File: config.mk
export PLATFORM = ihp-sg13g2
export DESIGN_NAME = udc_host_sequencer
export DESIGN_NICKNAME = d
export VERILOG_FILES = /design/src/rtl/udc_host_sequencer.sv
export SDC_FILE = /design/constraint.sdc
export NUM_CORES = 1
export LEC_CHECK = 0
export ABC_CLOCK_PERIOD_IN_PS = 2900
export BUFFER_PORTS_ARGS = -buffer_cell sg13g2_buf_4
export CAP_MARGIN = 20
export CORE_MARGIN = 30
export CORE_UTILIZATION = 57
export CTS_BUF_LIST = sg13g2_buf_16
export DETAILED_ROUTE_END_ITERATION = 10
export PLACE_DENSITY = 0.83
export SLEW_MARGIN = 20
export SYNTH_ARGS = -nofsm -noshare
export SYNTH_HDL_FRONTEND = slang
export SYNTH_SLANG_ARGS = --single-unit
File: constraint.sdc
create_clock -name clk -period 2.9 [get_ports clk]
set_input_delay 0.725 -clock clk [delete_from_list [all_inputs] [get_ports clk]]
set_output_delay 0.725 -clock clk [all_outputs]
set_load 0.02 [all_outputs]
File: src/rtl/udc_host_sequencer.sv
`default_nettype none
// ============================================================================
// Module      : udc_host_sequencer
// Description : Bus master that loads one job (PLR, ULR, LLR, CCR) into an
//               up_down_counter255 over its ncs/nwr/nrd/a1/a0/din bus. It can
//               optionally read the four registers back to check them, then
//               pulses start, waits for ec/err or a timeout, and reports a
//               one-cycle done with status.
// Ports       : clk, reset (async, active-low)
//               cmd_valid/cmd_ready, cmd_plr/ulr/llr/ccr, cmd_verify : job port
//               ncs, nwr, nrd, a1, a0, din_out, din_oe, din_in     : counter bus
//               start, ec, err, dir                                : counter control
//               busy, done, status, last_dir                       : job result
// Revision    : 1.0 - initial release
// ============================================================================
module udc_host_sequencer #(
    parameter int TIMEOUT = 1023   // max WAIT cycles without ec/err; >= 1
) (
    input  logic       clk,
    input  logic       reset,
    input  logic       cmd_valid,
    output logic       cmd_ready,
    input  logic [7:0] cmd_plr,
    input  logic [7:0] cmd_ulr,
    input  logic [7:0] cmd_llr,
    input  logic [7:0] cmd_ccr,
    input  logic       cmd_verify,
    output logic       ncs,
    output logic       nwr,
    output logic       nrd,
    output logic       a1,
    output logic       a0,
    output logic [7:0] din_out,
    output logic       din_oe,
    input  logic [7:0] din_in,
    output logic       start,
    input  logic       ec,
    input  logic       err,
    input  logic       dir,
    output logic       busy,
    output logic       done,
    output logic [1:0] status,
    output logic       last_dir
);

    localparam int            CW      = $clog2(TIMEOUT + 1);
    localparam logic [CW-1:0] C_TLAST = CW'(TIMEOUT - 1);
    localparam logic [CW-1:0] C_ONE   = CW'(1);

    localparam logic [1:0] C_ST_OK  = 2'b00;
    localparam logic [1:0] C_ST_ERR = 2'b01;
    localparam logic [1:0] C_ST_TMO = 2'b10;
    localparam logic [1:0] C_ST_VFY = 2'b11;

    typedef enum logic [2:0] {
        S_IDLE = 3'd0,
        S_WR   = 3'd1,
        S_RD   = 3'd2,
        S_STRT = 3'd3,
        S_WAIT = 3'd4,
        S_DONE = 3'd5
    } state_t;

    state_t        r_state;
    logic [7:0]    r_job [4];   // indexed by register address
    logic          r_verify;
    logic [1:0]    r_idx;       // current write/read slot
    logic [1:0]    r_addr;
    logic          r_mis;       // sticky read-back mismatch
    logic [CW-1:0] r_tcnt;

    // Mismatch state including the read completing on this edge.
    logic w_rd_mis;
    assign w_rd_mis = r_mis | (din_in != r_job[r_idx]);

    assign a1 = r_addr[1];
    assign a0 = r_addr[0];

    // All bus/handshake outputs are registered: each transition programs the
    // output values of the state being entered.
    always_ff @(posedge clk or negedge reset) begin
        if (!reset) begin
            r_state   <= S_IDLE;
            for (int i = 0; i < 4; i++) r_job[i] <= 8'd0;
            r_verify  <= 1'b0;
            r_idx     <= 2'd0;
            r_addr    <= 2'd0;
            r_mis     <= 1'b0;
            r_tcnt    <= '0;
            ncs       <= 1'b1;
            nwr       <= 1'b1;
            nrd       <= 1'b1;
            din_out   <= 8'd0;
            din_oe    <= 1'b0;
            start     <= 1'b0;
            cmd_ready <= 1'b1;
            busy      <= 1'b0;
            done      <= 1'b0;
            status    <= C_ST_OK;
            last_dir  <= 1'b0;
        end else begin
            start <= 1'b0;
            done  <= 1'b0;
            case (r_state)
                S_IDLE: begin
                    if (cmd_valid) begin
                        r_job[0]  <= cmd_plr;
                        r_job[1]  <= cmd_ulr;
                        r_job[2]  <= cmd_llr;
                        r_job[3]  <= cmd_ccr;
                        r_verify  <= cmd_verify;
                        r_idx     <= 2'd0;
                        r_addr    <= 2'd0;
                        ncs       <= 1'b0;
                        nwr       <= 1'b0;
                        din_out   <= cmd_plr;
                        din_oe    <= 1'b1;
                        cmd_ready <= 1'b0;
                        busy      <= 1'b1;
                        r_state   <= S_WR;
                    end
                end

                S_WR: begin
                    if (r_idx == 2'd3) begin
                        nwr     <= 1'b1;
                        din_oe  <= 1'b0;
                        din_out <= 8'd0;
                        r_idx   <= 2'd0;
                        r_addr  <= 2'd0;
                        if (r_verify) begin
                            nrd     <= 1'b0;
                            r_mis   <= 1'b0;
                            r_state <= S_RD;
                        end else begin
                            start   <= 1'b1;
                            r_state <= S_STRT;
                        end
                    end else begin
                        r_idx   <= r_idx + 2'd1;
                        r_addr  <= r_idx + 2'd1;
                        din_out <= r_job[r_idx + 2'd1];
                    end
                end

                S_RD: begin
                    if (r_idx == 2'd3) begin
                        nrd    <= 1'b1;
                        r_idx  <= 2'd0;
                        r_addr <= 2'd0;
                        if (w_rd_mis) begin
                            // Bad read-back: report without ever starting.
                            ncs     <= 1'b1;
                            done    <= 1'b1;
                            status  <= C_ST_VFY;
                            r_state <= S_DONE;
                        end else begin
                            start   <= 1'b1;
                            r_state <= S_STRT;
                        end
                    end else begin
                        r_mis  <= w_rd_mis;
                        r_idx  <= r_idx + 2'd1;
                        r_addr <= r_idx + 2'd1;
                    end
                end

                S_STRT: begin
                    // ec/err are deliberately not looked at here.
                    r_tcnt  <= '0;
                    r_state <= S_WAIT;
                end

                S_WAIT: begin
                    if (err || ec || (r_tcnt == C_TLAST)) begin
                        ncs      <= 1'b1;
                        done     <= 1'b1;
                        last_dir <= dir;
                        // err has priority over a simultaneous ec.
                        status   <= err ? C_ST_ERR : (ec ? C_ST_OK : C_ST_TMO);
                        r_state  <= S_DONE;
                    end else begin
                        r_tcnt <= r_tcnt + C_ONE;
                    end
                end

                S_DONE: begin
                    cmd_ready <= 1'b1;
                    busy      <= 1'b0;
                    r_state   <= S_IDLE;
                end

                default: begin
                    ncs       <= 1'b1;
                    nwr       <= 1'b1;
                    nrd       <= 1'b1;
                    din_oe    <= 1'b0;
                    cmd_ready <= 1'b1;
                    busy      <= 1'b0;
                    r_state   <= S_IDLE;
                end
            endcase
        end
    end

endmodule
`default_nettype wire
==> results.tsv <==
metric	value	unit
Starting Density	0.5892	
drt via density	6.483	
DRC Markers	0	
row cnt	27	
Pleak	234.8	nW
clock buffer depth	2	
Place WS	898.8	ps
post-DP HPWL	10100	microns
Final setup viols	0	
dpl cells	395	
cell mode on critical path	buf_1	
Achievable Freq	545.1	MHz
largest net degree at the start of global routing	17	
Rel. slew slack	0.8192	
Layout area overhead	29.06	%
die area	27170	sq um
Placed Area	7247	sq um
ratio of cells with drive above 1 in the final layout	0.2052	
syn_area_per_cell	19.88	sq um
Post-Synthesis Cells	315	
H-tree levels	4	
Critical Path Source	cmd_valid	
final non-filler cell total	424	
Max Cap Violations	0	
Req. time, crit path	2990	ps
postcts setup bufs	0	
n_taps	0	
Sink Count	68	
CTS tree	built	
Nets	461	
gr usage total	0.06871	
Port Buffers	67	
number of detailed-route iterations in the first pass	4	
DIE HEIGHT	164.8	microns
final hold vios	0	
wire per inst	31.21	microns
Ys Warns	1	
worst hold start	r_tcnt[1]	
first-pass GRT wire length	20030	microns
initial DRC count	166	
Tcrit/Tclk final	0.6326	
placer congestion estimate	0.5166	
maximum VDD drop	0.003941	V
hold buffer count at CTS	0	
status	complete, but fails checks	
Max Slew Vio Count	0	
total wire length	13230	microns
CP Cell Sequence	buf_4 > nor2b_1 > and2_1 > buf_1 > buf_1 > mux2_1	
io pins	68	
Setup crit end kind	flip-flop	
Final min period	1835	ps
clock slew at reported path FFs	20	ps
slowest stage delay, CP	250	ps
max-fanout violation count	1	
Core Area	10630	sq um
initial antenna violation count	0	
Hold Path Class	reg2reg	
Post-Syn Nets	362	
Seq/Total Area, Yosys	0.5319	
Util after Layout	0.7604	
Critical Path Fanout Max	8	
Routed Antenna Nets	0	
slew of the pin with the lowest slew margin	453.3	ps
setup TNS	0	ps
Setup CP Type	in2reg	
failing checks	max-fanout violations	
Crit-path slowest cell	buf_1	
Worst-Skew Late Latency	210	ps
finished layout cell area	8083	sq um
# resized after CTS	0	
r2r startpoint	r_addr[0]	
Power Density	574.8	nW/um^2
FF+latch count, synth	68	
vias in the first global route	2832	
GRT overflow	0	
n_diodes	0	
Final Worst Setup Slack	1065	ps
Post-Syn Area	6263	sq um
Startpoint Class	input pin	
synth unique cells	31	
root buf cell	buf_16	
worst clock skew	3.541	ps
total CTS buffers	17	
crit path DAT	1920	ps
DIE WIDTH	164.8	microns
detailed-route via count	2749	
RSZ-0062 raised after global routing	false	
critical path, delay by kind of cell:
kind | cells | cell delay, ps
and+or+nand+nor | 2 | 450
buffers and inverters | 3 | 530
muxes | 1 | 210
sequential cells by signal, summed over array words and instances, names as in the netlist:
register,count
r_job,32
r_addr,2
cmd_ready,1
din_out,8
nrd,1
ncs,1
start,1
nwr,1
status,2
din_oe,1
last_dir,1
busy,1
r_tcnt,10
r_mis,1
r_state,3
done,1
r_verify,1
path summary, 6_finish.rpt:
kind	endpoint	slack [ps]	cells past startpoint
worst max register to register	din_out[1]	1070	6
worst min-delay path	r_tcnt[1]	290	1
max in group asynchronous	done	1470	4
min in group asynchronous	r_job[0]	720	1
worst min register to register	r_tcnt[1]	290	1
worst max-delay path	r_job[21]	1070	6
power by group:
group / switching (W) / internal [W] / total [W]
Sequential: 0.000204 / 0.00184 / 0.00204
Combinational: 0.000699 / 0.000718 / 0.00142
Clock: 0.000330 / 0.000856 / 0.00119
Total: 0.00123 / 0.00341 / 0.00465
layer usage:
metal / wire [microns] / part of all wire / track usage / up-vias
Metal1: - / - / - / 1392
Metal2: 6886 / 0.52 / 0.1803 / 1256
Metal3: 5682 / 0.43 / 0.1031 / 101
Metal4: 664 / 0.050 / 0 / 0
Metal5: 0 / 0 / 0 / -
layout make-up:
| cell class | instances | area [sq um] |
|---|---|---|
| sequential | 68 | 3331 |
| clock inverter | 12 | 65.32 |
| inverter | 15 | 81.65 |
| timing repair buffer | 95 | 1176 |
| fill | 416 | 2547 |
| multi-input combinational | 217 | 2658 |
| clock buffer | 17 | 771.1 |
metrics by stage:
step	total power [W]	hold WS [ps]
detailed placement	0.003434	289.2
global placement	0.003387	286.1
global route	0.004843	316.9
CTS	0.004655	296.1
floorplan	0.003014	269.7
finish	0.004646	293.9
cell usage after synthesis:
library cell,number,area (sq um)
buf_1,6,43.55
buf_4,3,43.55
nor2_2,1,10.89
nor2_1,25,181.4
a21o_1,5,63.50
dfrbpq_1,68,3331
mux4_1,6,228.6
nand3b_1,1,12.70
and2_1,7,63.50
nand3_1,11,99.79
inv_1,15,81.65
nand2_1,18,130.6
xnor2_1,10,145.2
a221oi_1,4,58.06
a21oi_1,22,199.6
a22oi_1,14,151.9
xor2_1,2,29.03
nand4_1,1,10.89
or2_1,1,9.072
and4_1,1,14.52
nor3_1,2,18.14
nor2b_1,2,18.14
nor4_1,1,10.89
o21ai_1,29,263.1
buf_8,1,23.59
or4_1,1,14.52
buf_16,1,45.36
nor4_2,2,43.55
buf_2,4,36.29
mux2_1,46,834.6
nand2b_1,5,45.36
placed cells by master, fill, tap and decap left out, drive strengths merged:
cell,Yosys,routed
a21o,5,5
a21oi,22,22
a221oi,4,4
a22oi,14,14
and2,7,7
and4,1,1
buf,15,112
dfrbpq,68,68
inv,15,27
mux2,46,46
mux4,6,6
nand2,18,18
nand2b,5,5
nand3,11,11
nand3b,1,1
nand4,1,1
nor2,26,26
nor2b,2,2
nor3,2,2
nor4,3,3
o21ai,29,29
or2,1,1
or4,1,1
xnor2,10,10
xor2,2,2
logic make-up (layout without fill, tap and decap cells):
| family | Yosys count | in the layout | share of synthesized area |
|---|---|---|---|
| buffers and inverters | 30 | 139 | 0.04375 |
| xor gates and xnor gates | 12 | 12 | 0.02781 |
| muxes | 52 | 52 | 0.1698 |
| DFF | 68 | 68 | 0.5319 |
| and+or+nand+nor | 79 | 79 | 0.1092 |
| AOI/OAI and AO/OA | 74 | 74 | 0.1175 |
(Power assumes the default switching activity.)
